<file path="config.mk">
export PLATFORM = ihp-sg13g2
export DESIGN_NAME = cs_dac_tx_flat
export DESIGN_NICKNAME = d
export VERILOG_FILES = /design/src/rtl/cs_dac_tx_if.sv /design/src/rtl/cs_dac_tx.sv /design/src/flat_wrapper.sv
export SDC_FILE = /design/constraint.sdc
export NUM_CORES = 1
export LEC_CHECK = 0
export ABC_CLOCK_PERIOD_IN_PS = 2350
export BUFFER_PORTS_ARGS = -buffer_cell sg13g2_buf_2
export CORE_MARGIN = 22
export CORE_UTILIZATION = 40
export DETAILED_ROUTE_END_ITERATION = 16
export PLACE_DENSITY = 0.71
export SYNTH_ARGS = -nofsm -noshare
export SYNTH_HDL_FRONTEND = slang
export SYNTH_SLANG_ARGS = --single-unit
</file>
<file path="constraint.sdc">
create_clock -name clk -period 2.35 [get_ports clk]
set_input_delay 0.3525 -clock clk [delete_from_list [all_inputs] [get_ports clk]]
set_output_delay 0.3525 -clock clk [all_outputs]
set_load 0.05 [all_outputs]
</file>
<file path="src/rtl/cs_dac_tx_if.sv">
// Sample-pair handshake between the audio source and the serial DAC transmitter.
interface cs_dac_tx_if #(
  parameter int DATA_W = 24
);
  logic [DATA_W-1:0] in_left;
  logic [DATA_W-1:0] in_right;
  logic              in_valid;
  logic              in_ready;

  modport master (output in_left, output in_right, output in_valid, input in_ready);
  modport slave  (input in_left, input in_right, input in_valid, output in_ready);
endinterface

</file>
<file path="src/rtl/cs_dac_tx.sv">
// CS4344-class serial audio transmitter: one-pair holding register feeding an
// I2S / left-justified serializer that masters lrck/sclk from the system clock.
module cs_dac_tx #(
  parameter int DATA_W = 24,
  parameter int DIV    = 2
) (
  input  logic       clk,
  input  logic       reset_,
  input  logic       en,
  input  logic       i2s_lj_,
  cs_dac_tx_if.slave bus,
  output logic       underrun,
  output logic       lrck,
  output logic       sclk,
  output logic       sdata
);
  localparam int            CW       = (DIV > 1) ? $clog2(DIV) : 1;
  localparam logic [CW-1:0] DIV_LAST = CW'(DIV - 1);

  logic [CW-1:0]          div_cnt, div_cnt_nxt;
  logic [5:0]             slot, slot_inc, bit_slot;
  logic [4:0]             bit_idx;
  logic                   tick, fall_ev, frame_start;
  logic                   fmt, fmt_nxt;
  logic                   sclk_nxt, lrck_nxt, sdata_nxt;
  logic                   hold_full, xfer;
  logic [1:0][DATA_W-1:0] hold;
  logic [1:0]             ch_bit;

  assign tick        = en && (div_cnt == DIV_LAST);
  assign fall_ev     = tick && sclk;
  assign slot_inc    = slot + 6'd1;
  assign frame_start = fall_ev && (slot_inc == 6'd0);
  assign fmt_nxt     = frame_start ? i2s_lj_ : fmt;

  // I2S shifts the data one slot late, so it reads the bit of the slot being left.
  assign bit_slot = fmt_nxt ? slot : slot_inc;
  assign bit_idx  = ~bit_slot[4:0];

  // ---------------- holding register / handshake ----------------
  assign xfer         = bus.in_valid && !hold_full;
  assign bus.in_ready = !hold_full;

  always_ff @(posedge clk or negedge reset_)
    if (!reset_) begin
      hold_full <= 1'b0;
      hold      <= '0;
    end else begin
      if (xfer) hold <= {bus.in_right, bus.in_left};
      // A pair accepted on the frame-start edge survives the load of the old content.
      if (frame_start) hold_full <= xfer;
      else if (xfer)   hold_full <= 1'b1;
    end

  // ---------------- per-channel shift words (0 = left, 1 = right) ----------------
  for (genvar c = 0; c < 2; c++) begin : g_chan
    logic [31:0] word, word_nxt;

    always_comb begin
      word_nxt = word;
      if (frame_start) word_nxt = hold_full ? (32'(hold[c]) << (32 - DATA_W)) : '0;
    end

    always_ff @(posedge clk or negedge reset_)
      if (!reset_)  word <= '0;
      else if (!en) word <= '0;
      else          word <= word_nxt;

    // Read the post-load word so the MSB lands on the frame-start fall itself.
    assign ch_bit[c] = word_nxt[bit_idx];
  end

  // ---------------- serial clock / slot sequencing ----------------
  always_comb begin
    div_cnt_nxt = tick ? '0 : div_cnt + CW'(1);
    sclk_nxt    = tick ? ~sclk : sclk;
    lrck_nxt    = lrck;
    sdata_nxt   = sdata;
    if (fall_ev) begin
      sdata_nxt = (fmt_nxt && slot_inc == 6'd0) ? 1'b0 : ch_bit[bit_slot[5]];
      if (slot_inc[4:0] == 5'd0) lrck_nxt = slot_inc[5] ? fmt_nxt : ~fmt_nxt;
    end
  end

  always_ff @(posedge clk or negedge reset_)
    if (!reset_) begin
      div_cnt  <= '0;
      sclk     <= 1'b0;
      lrck     <= 1'b0;
      sdata    <= 1'b0;
      slot     <= 6'd63;
      fmt      <= 1'b0;
      underrun <= 1'b0;
    end else if (!en) begin
      // Park exactly as after reset so re-enable replays post-reset timing.
      div_cnt  <= '0;
      sclk     <= 1'b0;
      lrck     <= 1'b0;
      sdata    <= 1'b0;
      slot     <= 6'd63;
      fmt      <= 1'b0;
      underrun <= 1'b0;
    end else begin
      div_cnt  <= div_cnt_nxt;
      sclk     <= sclk_nxt;
      lrck     <= lrck_nxt;
      sdata    <= sdata_nxt;
      fmt      <= fmt_nxt;
      underrun <= frame_start && !hold_full;
      if (fall_ev) slot <= slot_inc;
    end
endmodule
</file>
<file path="src/flat_wrapper.sv">
// flat-port wrapper written by rule: the top's interface ports become plain ports
module cs_dac_tx_flat 
#(
  parameter int DATA_W = 24,
  parameter int DIV    = 2
)
  (clk, reset_, en, i2s_lj_, underrun, lrck, sclk, sdata, bus_in_left, bus_in_right, bus_in_valid, bus_in_ready);
  cs_dac_tx_if #(.DATA_W(DATA_W)) bus_i ();
  input  logic clk;
  input  logic reset_;
  input  logic en;
  input  logic i2s_lj_;
  output logic underrun;
  output logic lrck;
  output logic sclk;
  output logic sdata;
  input wire logic [$bits(bus_i.in_left)-1:0] bus_in_left;
  input wire logic [$bits(bus_i.in_right)-1:0] bus_in_right;
  input wire logic [$bits(bus_i.in_valid)-1:0] bus_in_valid;
  output wire logic [$bits(bus_i.in_ready)-1:0] bus_in_ready;
  assign bus_i.in_left = bus_in_left;
  assign bus_i.in_right = bus_in_right;
  assign bus_i.in_valid = bus_in_valid;
  assign bus_in_ready = bus_i.in_ready;
  cs_dac_tx #(.DATA_W(DATA_W), .DIV(DIV)) u_core (.clk(clk), .reset_(reset_), .en(en), .i2s_lj_(i2s_lj_), .bus(bus_i), .underrun(underrun), .lrck(lrck), .sclk(sclk), .sdata(sdata));
endmodule
</file>
* Word level (Yosys, flattened, before mapping)
Cells that the tools add are included.
** Word-level totals
- Output and inout bits :: 5
- Register bits after elaboration :: 125
- Input port bits :: 53
- Logic and storage cells :: 64
** Operators by class
- Muxes and demuxes :: 31
- Add/subtract/negate cells :: 2
- Equality and inequality tests :: 3
- Magnitude comparators :: 2
- Bitwise operators :: 3
- Reductions and logical operators :: 11
** Operators with widths (count)
- 2-to-1 mux 32 bit :: 6
- 2-to-1 mux 1 bit :: 20
- 2-to-1 mux 6 bit :: 3
- binary-select mux 1 bit (select 5 bit) :: 2
- adder 6 x 1 -> 6 bit (second input constant) :: 1
- logical AND 1 bit :: 6
- logical NOT 6 bit :: 1
- less-than comparator 5 x 6 -> 1 bit (second input constant) :: 1
- inequality test 2 x 1 -> 1 bit (second input constant) :: 3
- logical NOT 5 bit :: 1
- NOT 5 bit :: 1
- less-than comparator 1 x 2 -> 1 bit (second input constant) :: 1
- NOT 1 bit :: 2
- AND reduction 2 bit :: 1
- nonzero test 2 bit :: 1
- adder 1 bit (second input constant) :: 1
- logical NOT 1 bit :: 1

* Logic depth before layout (Yosys ltp)
Gate-level depths: netlist of run 1.
- Word-level depth :: 13
- Mapped depth :: 14

* Worst setup path after synthesis of run 1
No wires, ideal clock.
- Path kind :: register to register
- Start point :: register u_core.sclk
- End point :: register u_core.sdata
- Path slack :: 0.335 ns
- Arrival :: 1.891 ns
- Required time :: 2.226 ns
- Stages on the path, launching flop included :: 13
- Path buffers :: 4
- Path through :: dfrbpq_1 > and3_2 > buf_8 > nand4_1 > buf_4 > a221oi_1 > buf_2 > buf_8 > mux4_1 > mux2_1 > nor2_1 > nor3_1 > or4_1
** Between the ends
- Word-level cells in the longest chain between the ends :: 12
- Elaborated cells on any way between the ends :: 18
** Ends and longest elaborated chain
- start, declared :: line cs_dac_tx.sv:14 : output logic sclk,
- start signal, assigned :: line cs_dac_tx.sv:105 : sclk <= sclk_nxt;
- logical AND 1 bit * :: line cs_dac_tx.sv:31 : assign fall_ev = tick && sclk;
- logical AND 1 bit :: line cs_dac_tx.sv:33 : assign frame_start = fall_ev && (slot_inc == 6'd0);
- 2-to-1 mux 1 bit :: line cs_dac_tx.sv:34 : assign fmt_nxt = frame_start ? i2s_lj_ : fmt;
- 2-to-1 mux 6 bit :: line cs_dac_tx.sv:37 : assign bit_slot = fmt_nxt ? slot : slot_inc;
- NOT 5 bit :: line cs_dac_tx.sv:38 : assign bit_idx = ~bit_slot[4:0];
- binary-select mux 1 bit (select 5 bit) :: line cs_dac_tx.sv:70 : assign ch_bit[c] = word_nxt[bit_idx];
- 2-to-1 mux 1 bit (implied by the code) :: line cs_dac_tx.sv:70
- 2-to-1 mux 1 bit (implied by the code) (2 in a row) :: line cs_dac_tx.sv:80 : sdata_nxt = (fmt_nxt && slot_inc == 6'd0) ? 1'b0 : ch_bit[bit_slot[5]];
- 2-to-1 mux 1 bit :: line cs_dac_tx.sv:80
- 2-to-1 mux 1 bit :: line cs_dac_tx.sv:79 : if (fall_ev) begin
- 2-to-1 mux 1 bit :: line cs_dac_tx.sv:94 : end else if (!en) begin
- end signal, assigned :: line cs_dac_tx.sv:107 : sdata <= sdata_nxt;
- end, declared :: line cs_dac_tx.sv:15 : output logic sdata
Mark *: on every way between the ends. The rest lies on a longest branch, timed or not. The select of a mux whose other input is x is not followed.
A chain may end at the register's enable or synchronous reset.

* Worst setup path in the final report of run 1
- Start point :: register u_core.slot[0]
- End point :: register u_core.sdata
** Between the ends
- Word-level cells in the longest chain between the ends :: 13
- Elaborated cells on any way between the ends :: 18
** Ends and longest elaborated chain
- start, declared :: line cs_dac_tx.sv:21 : logic [5:0] slot, slot_inc, bit_slot;
- start signal, assigned :: line cs_dac_tx.sv:110 : if (fall_ev) slot <= slot_inc;
- adder 6 x 1 -> 6 bit :: line cs_dac_tx.sv:32 : assign slot_inc = slot + 6'd1;
- logical NOT 6 bit :: line cs_dac_tx.sv:33, cs_dac_tx.sv:80
- logical AND 1 bit :: line cs_dac_tx.sv:33
- 2-to-1 mux 1 bit :: line cs_dac_tx.sv:34
- 2-to-1 mux 6 bit :: line cs_dac_tx.sv:37
- NOT 5 bit :: line cs_dac_tx.sv:38
- binary-select mux 1 bit (select 5 bit) :: line cs_dac_tx.sv:70
- 2-to-1 mux 1 bit (implied by the code) :: line cs_dac_tx.sv:70
- 2-to-1 mux 1 bit (implied by the code) (2 in a row) :: line cs_dac_tx.sv:80
- 2-to-1 mux 1 bit * :: line cs_dac_tx.sv:80
- 2-to-1 mux 1 bit * :: line cs_dac_tx.sv:79
- 2-to-1 mux 1 bit * :: line cs_dac_tx.sv:94
Marked as above.

==> run metrics, run 1 <==
status=finished, violations left; violated checks=fanout limit; Max VDD drop=5189 µV; flop-to-flop setup slack=between 100 and 150 ps; Synth Register Bits=roughly 130; crit-path max FO=6; CP cell instances=nor3_1 > nand4_1 > a221oi_1 > buf_1 > buf_1 > a21oi_1 > a221oi_1 > o21ai_1 > a221oi_1 > or4_1; RSZ-0062 raised after global routing=no; Finished Cell Area=13300 µm²; DIE HEIGHT=211.6 µm; Routed Antenna Nets=0; Placer Congestion=0.5345; startpoint types=flip-flop; share of layout cells above drive strength 1=16.51%; post-route minimum period=2203 ps; WP depth=10; H-tree depth=5; Root Driver=buf_8; Metal3 wire len=roughly 9400 µm; Hold Vio Cnt, Final=0; routed vias/inst=about 6.4; Setup crit end=u_core.sdata; die area=between 40000 and 50000 µm²; reg2reg end=u_core.sdata; Hold Crit Class=in2reg; YS warnings=1; Post-CTS Repair Setup Buffers=0; nets=779; cells after synthesis=591; clock latency on the worst-skew pair=370 ps; I/O pin cnt=58; post_cts resized=0; routed len/inst=29.11 µm; Die W=211.6 µm; WL Metal2=10940 µm; data required time of the worst path=2600 ps; Placement Rows=between 40 and 50; TAP cells=0; max incr delay on CP=340 ps; Crit Reg-Reg Startpoint=u_core.slot[0]; Core Box Area=27780 µm²; DRT Pass-1 Iters=4; ANT cells=0; clk sink count=125; Hold-fix buffers, CTS=0; Remaining DRCs=0; fmax=453.8 MHz; WP data arrival=2450 ps; Total GRT Usage=6.390%; DPL Wire Length=15830 µm; Num CTS Buffers=49; WL Metal4=793 µm; DRT iter0 DRCs=around 280; clock-pin slew on the worst setup and hold paths=around 30 ps; final setup skew=around 10 ps; CP bufs+invs=2; Setup violations, final=0; Top Family by Delay on Critical Path=simple AND/OR/NAND/NOR gates; final worst path period share=93.76%; slew margin rel.=85.48%; Synth Net Count=644; CTS tree=built; initial antenna violation count=0; area growth from synthesis to layout=18.41%; via count=about 4700; most frequent cells in the layout=dfrbpq_1 (125), buf_1 (69), and2_1 (66), buf_2 (66), o21ai_1 (61); Final Slew Violations=0; Seq/Total Area, Yosys=54.51%; Worst setup EP type=flip-flop; Pwr Density=549.7 nW/µm²; Crit. Startpoint=u_core.slot[0]; FF-to-FF path depth=10; WS Path Type=reg2reg; Longest Clk Path Bufs=3; crit-path most repeated cell=a221oi_1; Post-Route WL=21160 µm; Critical-path top delay cell=nand4_1; largest net degree at the start of global routing=17; GRT Residual Overflow=0; Initial Util=40.44%; # port buffers=57; prevailing post-synth register cell=dfrbpq_1; Max Cap Viol=0; first-pass GRT wire length=33200 µm; measured slew at the worst slew-check pin=364.0 ps; Syn Area/Cell=19.01 µm²; library cells used by synthesis=34; max-fanout violation count=1; setup_tns=0 ps; number of global-route vias before repair=5037; mapped cell area=approximately 11000 µm²; commonest non-fill, non-tap cell in the layout=dfrbpq_1; LEAKAGE=1001 nW; area post-placement=11780 µm²
-- flip-flops by register name, summed over array words and instances (netlist names) --
name	cells
u_core.g_chan.word	64
u_core.hold	48
u_core.slot	6
u_core.div_cnt	1
u_core.fmt	1
u_core.hold_full	1
u_core.lrck	1
u_core.sclk	1
u_core.sdata	1
u_core.underrun	1
-- metrics by stage --
step                cells  power, mW  util (%)  setup slack (ps)  hold WS [ps]
floorplan             591      4.265         -             335.1         254.1
global placement      675      4.486     42.41             146.9         263.7
CTS                   727      7.341     47.88             201.9         142.7
detailed placement    675      4.515     42.41             77.89         268.5
finish                727      7.313     47.88             146.6         177.3
global route          727      7.548     47.88             19.03         145.8
-- synth_stat cells (all sizes together), types with 3 or more instances --
library cell	count	area (µm²)
nand2	14	101.6
a21o	5	63.50
or2	5	45.36
inv	49	266.7
nor4	3	43.55
and3	3	38.10
a22oi	4	43.39
a221oi	7	101.6
or3	4	50.80
and2	66	598.8
buf	53	580.6
nor2b	8	72.58
nand3	52	471.7
a21oi	16	150.6
xnor2	3	43.55
nor2	21	152.4
mux4	11	419.1
nand4	4	43.55
nand2b	4	36.29
mux2	58	1052
dfrbpq	125	6124
nor3	6	54.43
or4	4	58.06
o21ai	61	553.4
-- cell type report --
| cell class | count | area, µm² |
|---|---|---|
| Fill cell | 1555 | 14480 |
| Sequential cell | 125 | 6124 |
| Timing Repair Buffer | 137 | 1129 |
| Inverter | 49 | 266.7 |
| Multi-Input combinational cell | 364 | 4264 |
| Clock buffer | 49 | 1504 |
| Clock inverter | 3 | 16.33 |
-- where the power goes --
part           switching (mW)  internal (mW)
Combinational           0.359          0.458
Clock                   0.804           2.02
Sequential              0.181           3.49
-- worst min path at each step --
stage | slack (ps) | cells past startpoint | end | startpoint
2_1_floorplan | 250 | 1 | u_core.g_chan[0].word[4] | u_core.g_chan[0].word[4]
3_3_place_gp | 260 | 1 | u_core.g_chan[1].word[5] | u_core.g_chan[1].word[5]
3_5_place_dp | 270 | 1 | u_core.g_chan[0].word[2] | u_core.g_chan[0].word[2]
4_1_cts | 140 | 2 | u_core.hold[13] | bus_in_left[13]
5_1_grt | 150 | 2 | u_core.hold[20] | bus_in_left[20]
6_report | 180 | 2 | u_core.hold[20] | bus_in_left[20]
-- worst register-to-register path, delay by kind of cell, from the launching register on --
family	cells	stage delay (ps)
AO/OA/AOI/OAI	5	720
AND/OR/NAND/NOR	3	710
buffers and inverters	2	450
flip-flops	1	210
-- logic make-up after synthesis --
group                     share of synthesized area (%)
muxes                                             13.10
and+or+nand+nor                                   16.09
AOI/OAI and AO/OA                                 8.122
DFF                                               54.51
buffers and inverters                             7.542
xor gates and xnor gates                         0.6460
-- metal layers --
layer,track usage [%],vias up,part of all wire [%]
Metal1,-,2396,-
Metal2,15.76,2129,52
Metal3,10.32,150,44
Metal4,0.08967,2,3.7
Metal5,0,-,0.17
Power figures use the tool's default switching activity.
==> run 2: changes to the inputs <==
- PLACE_DENSITY: 0.71 -> 0.56
==> run metrics, run 2 (synthesis gave the netlist of run 1 again) <==
status=finished, violations left; violated checks=fanout limit; fmax=479.3 MHz; FF-to-FF path depth=9; placed insts=between 600 and 700; share of layout cells above drive strength 1=around 16%; Sequential Area=6124 µm²; Remaining DRCs=0; post_cts resized=0; Routed Antenna Nets=0; area of the multi-input gates=4264 µm²; Critical-path top delay cell=mux4_1; I/O pin cnt=58; largest net degree at the start of global routing=17; CP cell instances=and3_2 > nand4_1 > a221oi_1 > buf_2 > mux4_1 > mux4_1 > nand3_1 > nand2_1 > or4_1; WP data arrival=~2300 ps; H-tree depth=5; DRT Pass-1 Iters=4; first-pass GRT wire length=32500 µm; via count=about 4500; Num CTS Buffers=49; Max VDD drop=11350 µV; startpoint types=flip-flop; # port buffers=57; post-route minimum period=2086 ps; Layout Utilization=between 40% and 50%; number of global-route vias before repair=4982; Worst setup EP type=flip-flop; Hold Vio Cnt, Final=0; Longest Clk Path Bufs=3; clk sink count=125; routed vias/inst=slightly above 6; final setup skew=9.296 ps; Hold-fix buffers, CTS=0; commonest non-fill, non-tap cell in the layout=dfrbpq_1; non-filler instance count after layout=a little over 700; Root Driver=buf_8; Initial Util=about two fifths; slew margin rel.=around 88%; RSZ-0062 raised after global routing=no; max incr delay on CP=280 ps; measured slew at the worst slew-check pin=307.3 ps; Total GRT Usage=6.290%; CTS tree=built; LEAKAGE=995.2 nW; reg2reg end=u_core.sdata; Largest register FFs=64; data required time of the worst path=2600 ps; DRT iter0 DRCs=150; Placer Congestion=0.5078; Die W=between 200 and 250 µm; area growth from synthesis to layout=18.27%; Filler Cells Inserted=1579; Crit Reg-Reg Startpoint=u_core.sclk; biggest regs=u_core.g_chan.word x64, u_core.hold x48, u_core.slot x6; crit-path most repeated cell=mux4_1; Setup violations, final=0; Hold Crit Class=in2reg; TAP cells=0; Crit. Startpoint=u_core.sclk; clock-pin slew on the worst setup and hold paths=20 ps; setup_tns=0 ps; GRT Residual Overflow=0; most frequent cells in the layout=dfrbpq_1 (125), buf_1 (72), and2_1 (66); Max Cap Viol=0; Post-CTS Repair Setup Buffers=0; flop-to-flop setup slack=260 ps; Setup crit end=u_core.sdata; Core Box Area=27780 µm²; crit-path max FO=8; die area=~45000 µm²; DIE HEIGHT=211.6 µm; Pwr Density=547.8 nW/µm²; Placement Rows=between 40 and 50; ANT cells=0; Largest Register=u_core.g_chan.word; WS Path Type=reg2reg; DPL Wire Length=15360 µm; clock latency on the worst-skew pair=about 370 ps; initial antenna violation count=0; final worst path period share=88.78%; Final Slew Violations=0; Post-Route WL=20220 µm; routed len/inst=27.81 µm; nets=779; max-fanout violation count=1
[run 2: critical path, delay by kind of cell, from the launching register on]
| family | cells | cell delay [ps] |
|---|---|---|
| and+or+nand+nor | 5 | 730 |
| muxes | 2 | 500 |
| DFF | 1 | 250 |
| AOI/OAI and AO/OA | 1 | 250 |
| buffers and inverters | 1 | 250 |
[run 2: how the worst min path moves through the flow]
stage / from / to / slack (ps) / depth (start not counted)
2_1_floorplan: u_core.g_chan[0].word[4] / u_core.g_chan[0].word[4] / 250 / 1
3_3_place_gp: u_core.g_chan[0].word[5] / u_core.g_chan[0].word[5] / 260 / 1
3_5_place_dp: u_core.g_chan[1].word[3] / u_core.g_chan[1].word[3] / 270 / 1
4_1_cts: bus_in_right[11] / u_core.hold[35] / 150 / 2
5_1_grt: bus_in_right[22] / u_core.hold[46] / 130 / 2
6_report: bus_in_right[14] / u_core.hold[38] / 170 / 2
[run 2: power breakdown]
group	total (mW)	switching, mW	internal, mW
registers	3.66	0.172	3.49
clock network	2.80	0.786	2.02
logic	0.810	0.354	0.456
total	7.28	1.31	5.97
[run 2: area by class of cell]
class / count / share of cell area (%)
Clock buffer: 49 / 11.32
Inverter: 49 / 2.007
Multi-Input combinational cell: 364 / 32.09
Timing Repair Buffer: 137 / 8.371
Sequential cell: 125 / 46.09
Clock inverter: 3 / 0.1229
[run 2: routing by layer]
| layer | global-route usage [%] | up-vias | wire [µm] |
|---|---|---|---|
| Metal1 | - | 2400 | - |
| Metal2 | 14.47 | 2018 | 9989 |
| Metal3 | 11.00 | 71 | 9811 |
| Metal4 | 0.03985 | 0 | 418 |
| Metal5 | 0 | - | 0 |
[run 2: per-stage QoR]
step / total power, mW / hold WS, ps / setup WS (ps) / instance area (µm²)
2_1_floorplan: 4.265 / 254.1 / 335.1 / 11230
3_3_place_gp: 4.498 / 263.7 / 202.1 / 11760
3_5_place_dp: 4.510 / 266.2 / 126.2 / 11770
4_1_cts: 7.326 / 151.4 / 273.4 / 13290
5_1_grt: 7.549 / 127.2 / 127.8 / 13290
6_report: 7.279 / 171.6 / 263.6 / 13290
==> run 3: changes to the inputs <==
- ABC_CLOCK_PERIOD_IN_PS: 2350 -> 1900
- CTS_BUF_LIST: default -> sg13g2_buf_16
- PLACE_DENSITY: 0.56 -> 0.58
- clock period: 2.35 -> 1.9 ns (I/O delays scaled with it)
==> run metrics, run 3 (synthesis gave the netlist of run 1 again) <==
Total GRT Usage=around 6.8%; Largest register FFs=64; Filler Cells Inserted=approximately 1500; Remaining DRCs=0; violated checks=fanout limit; clk sink count=125; DRT iter0 DRCs=around 190; Pwr Density=around 710 nW/µm²; WS Path Type=reg2reg; TAP cells=0; Internal=8.689 mW; commonest non-fill, non-tap cell in the layout=buf_1; setup_tns=0 ps; status=finished, violations left; Metal3 wire len=10020 µm; WL Metal4=between 500 and 600 µm; number of global-route vias before repair=5383; Longest Clk Path Bufs=3; DPL Wire Length=16280 µm; WP data arrival=approximately 2000 ps; final setup skew=6.646 ps; FF-to-FF path depth=12; Worst setup EP type=flip-flop; H-tree depth=5; routed len/inst=27.05 µm; DIE HEIGHT=between 200 and 250 µm; Switching Fraction=17.65%; Setup crit end=u_core.sdata; via count=a little under 5000; clock-pin slew on the worst setup and hold paths=~20 ps; Placement Rows=44; share of layout cells above drive strength 1=18.42%; WL Metal2=11270 µm; Final Slew Violations=0; initial antenna violation count=0; LEAKAGE=934.2 nW; nets=861; data required time of the worst path=around 2100 ps; Critical-path top delay cell=or4_1; I/O pin cnt=58; DRT Pass-1 Iters=4; power share of the clock group=46.6%; biggest regs=u_core.g_chan.word x64, u_core.hold x48, u_core.slot x6; Finished Cell Area=14950 µm²; Die W=211.6 µm; area post-placement=12470 µm²; reported net switching power=between 1.5 and 2 mW; Setup violations, final=0; Core Box Area=27780 µm²; Max Cap Viol=0; clock latency on the worst-skew pair=290 ps; Flop pwr share=43.0%; die area=44770 µm²; WP depth=12; reg2reg end=u_core.sdata; most frequent cells in the layout=buf_1 (132), dfrbpq_1 (118), buf_2 (66); Post-Route WL=approximately 22000 µm; post-route minimum period=1863 ps; Largest Register=u_core.g_chan.word; Routed Antenna Nets=0; largest net degree at the start of global routing=17; ANT cells=0; # port buffers=57; routed vias/inst=a little over 6; Max VDD drop=12650 µV; Placer Congestion=0.5199; slew margin rel.=90.08%; Hold Crit Class=in2reg; max incr delay on CP=220 ps; RSZ-0062 raised after global routing=yes; Initial Util=40.44%; measured slew at the worst slew-check pin=248.7 ps; CP bufs+invs=3; Top Family by Delay on Critical Path=simple AND/OR/NAND/NOR gates; flop-to-flop setup slack=~37 ps; crit-path max FO=4; CTS tree=built; area growth from synthesis to layout=33.03%; first-pass GRT wire length=34920 µm; fmax=536.6 MHz; Crit Reg-Reg Startpoint=u_core.slot[0]; startpoint types=flip-flop; CP cell instances=or3_1 > nor4_2 > buf_4 > buf_8 > buf_1 > mux2_1 > or4_1 > o21ai_1 > a221oi_1 > a21oi_1 > a221oi_1 > or4_1; Hold Vio Cnt, Final=0; Root Driver=buf_16; Logic pwr share=10.4%; GRT Residual Overflow=0; max-fanout violation count=1; final worst path period share=98.07%; Crit. Startpoint=u_core.slot[0]; Num CTS Buffers=49
[run 3: worst reg2reg max path, stage by stage (launching register included)]
cell and delay [ps]:
dfrbpq_2 190, or3_1 170, nor4_2 150, buf_4 150, buf_8 90, buf_1 80, mux2_1 180, or4_1 220
o21ai_1 60, a221oi_1 100, a21oi_1 90, a221oi_1 90, or4_1 170
[run 3: metrics by stage]
step | utilization [%] | instances | hold WS (ps) | power, mW | worst slack [ps]
2_1_floorplan | - | 591 | 254.1 | 5.275 | 12.00
3_3_place_gp | 44.83 | 741 | 263.6 | 5.627 | -58.05
3_5_place_dp | 44.89 | 743 | 266.8 | 5.657 | -226.9
4_1_cts | 53.09 | 798 | 159.8 | 10.59 | 1.161
5_1_grt | 53.79 | 809 | 151.3 | 10.90 | -48.41
6_report | 53.79 | 809 | 189.1 | 10.55 | 36.58
[run 3: what timing repair did]
item	in CTS	in global routing
setup buffers	3	11
gates resized for setup	4	22
endpoints found under the hold margin	0	0
pin swaps	1	13
gates cloned	0	0
endpoints found under the setup margin	1	1
hold buffers	0	0
[run 3: area by class of cell]
cell class / instances / area, µm² / share of cell area, %
Inverter: 49 / 266.7 / 1.785
Clock inverter: 3 / 16.33 / 0.1093
Timing Repair Buffer: 219 / 2019 / 13.51
Clock buffer: 49 / 2223 / 14.87
Multi-Input combinational cell: 364 / 4284 / 28.66
Sequential cell: 125 / 6136 / 41.06
[run 3: power groups by stage]
stage	combinational [mW]	sequential (mW)	clock, mW
after floorplan	0.807	4.47	0
after global placement	1.06	4.57	0
after detailed placement	1.08	4.58	0
after CTS	1.09	4.56	4.95
after global routing	1.20	4.60	5.09
final	1.10	4.54	4.91
[run 3: how the worst min path moves through the flow]
stage / startpoint / to / depth (start not counted)
floorplan: u_core.g_chan[0].word[4] / u_core.g_chan[0].word[4] / 1
CTS: bus_in_right[13] / u_core.hold[37] / 2
global route: bus_in_left[14] / u_core.hold[14] / 2
detailed placement: u_core.g_chan[1].word[1] / u_core.g_chan[1].word[1] / 1
global placement: u_core.g_chan[1].word[5] / u_core.g_chan[1].word[5] / 1
finish: bus_in_left[14] / u_core.hold[14] / 2
[run 3: metal layers]
metal,vias to the layer above,track usage (%),part of all wire [%]
Metal1,2564,-,-
Metal2,2235,16.06,52
Metal3,81,11.38,46
Metal4,0,0.06974,2.7
Metal5,-,0,0
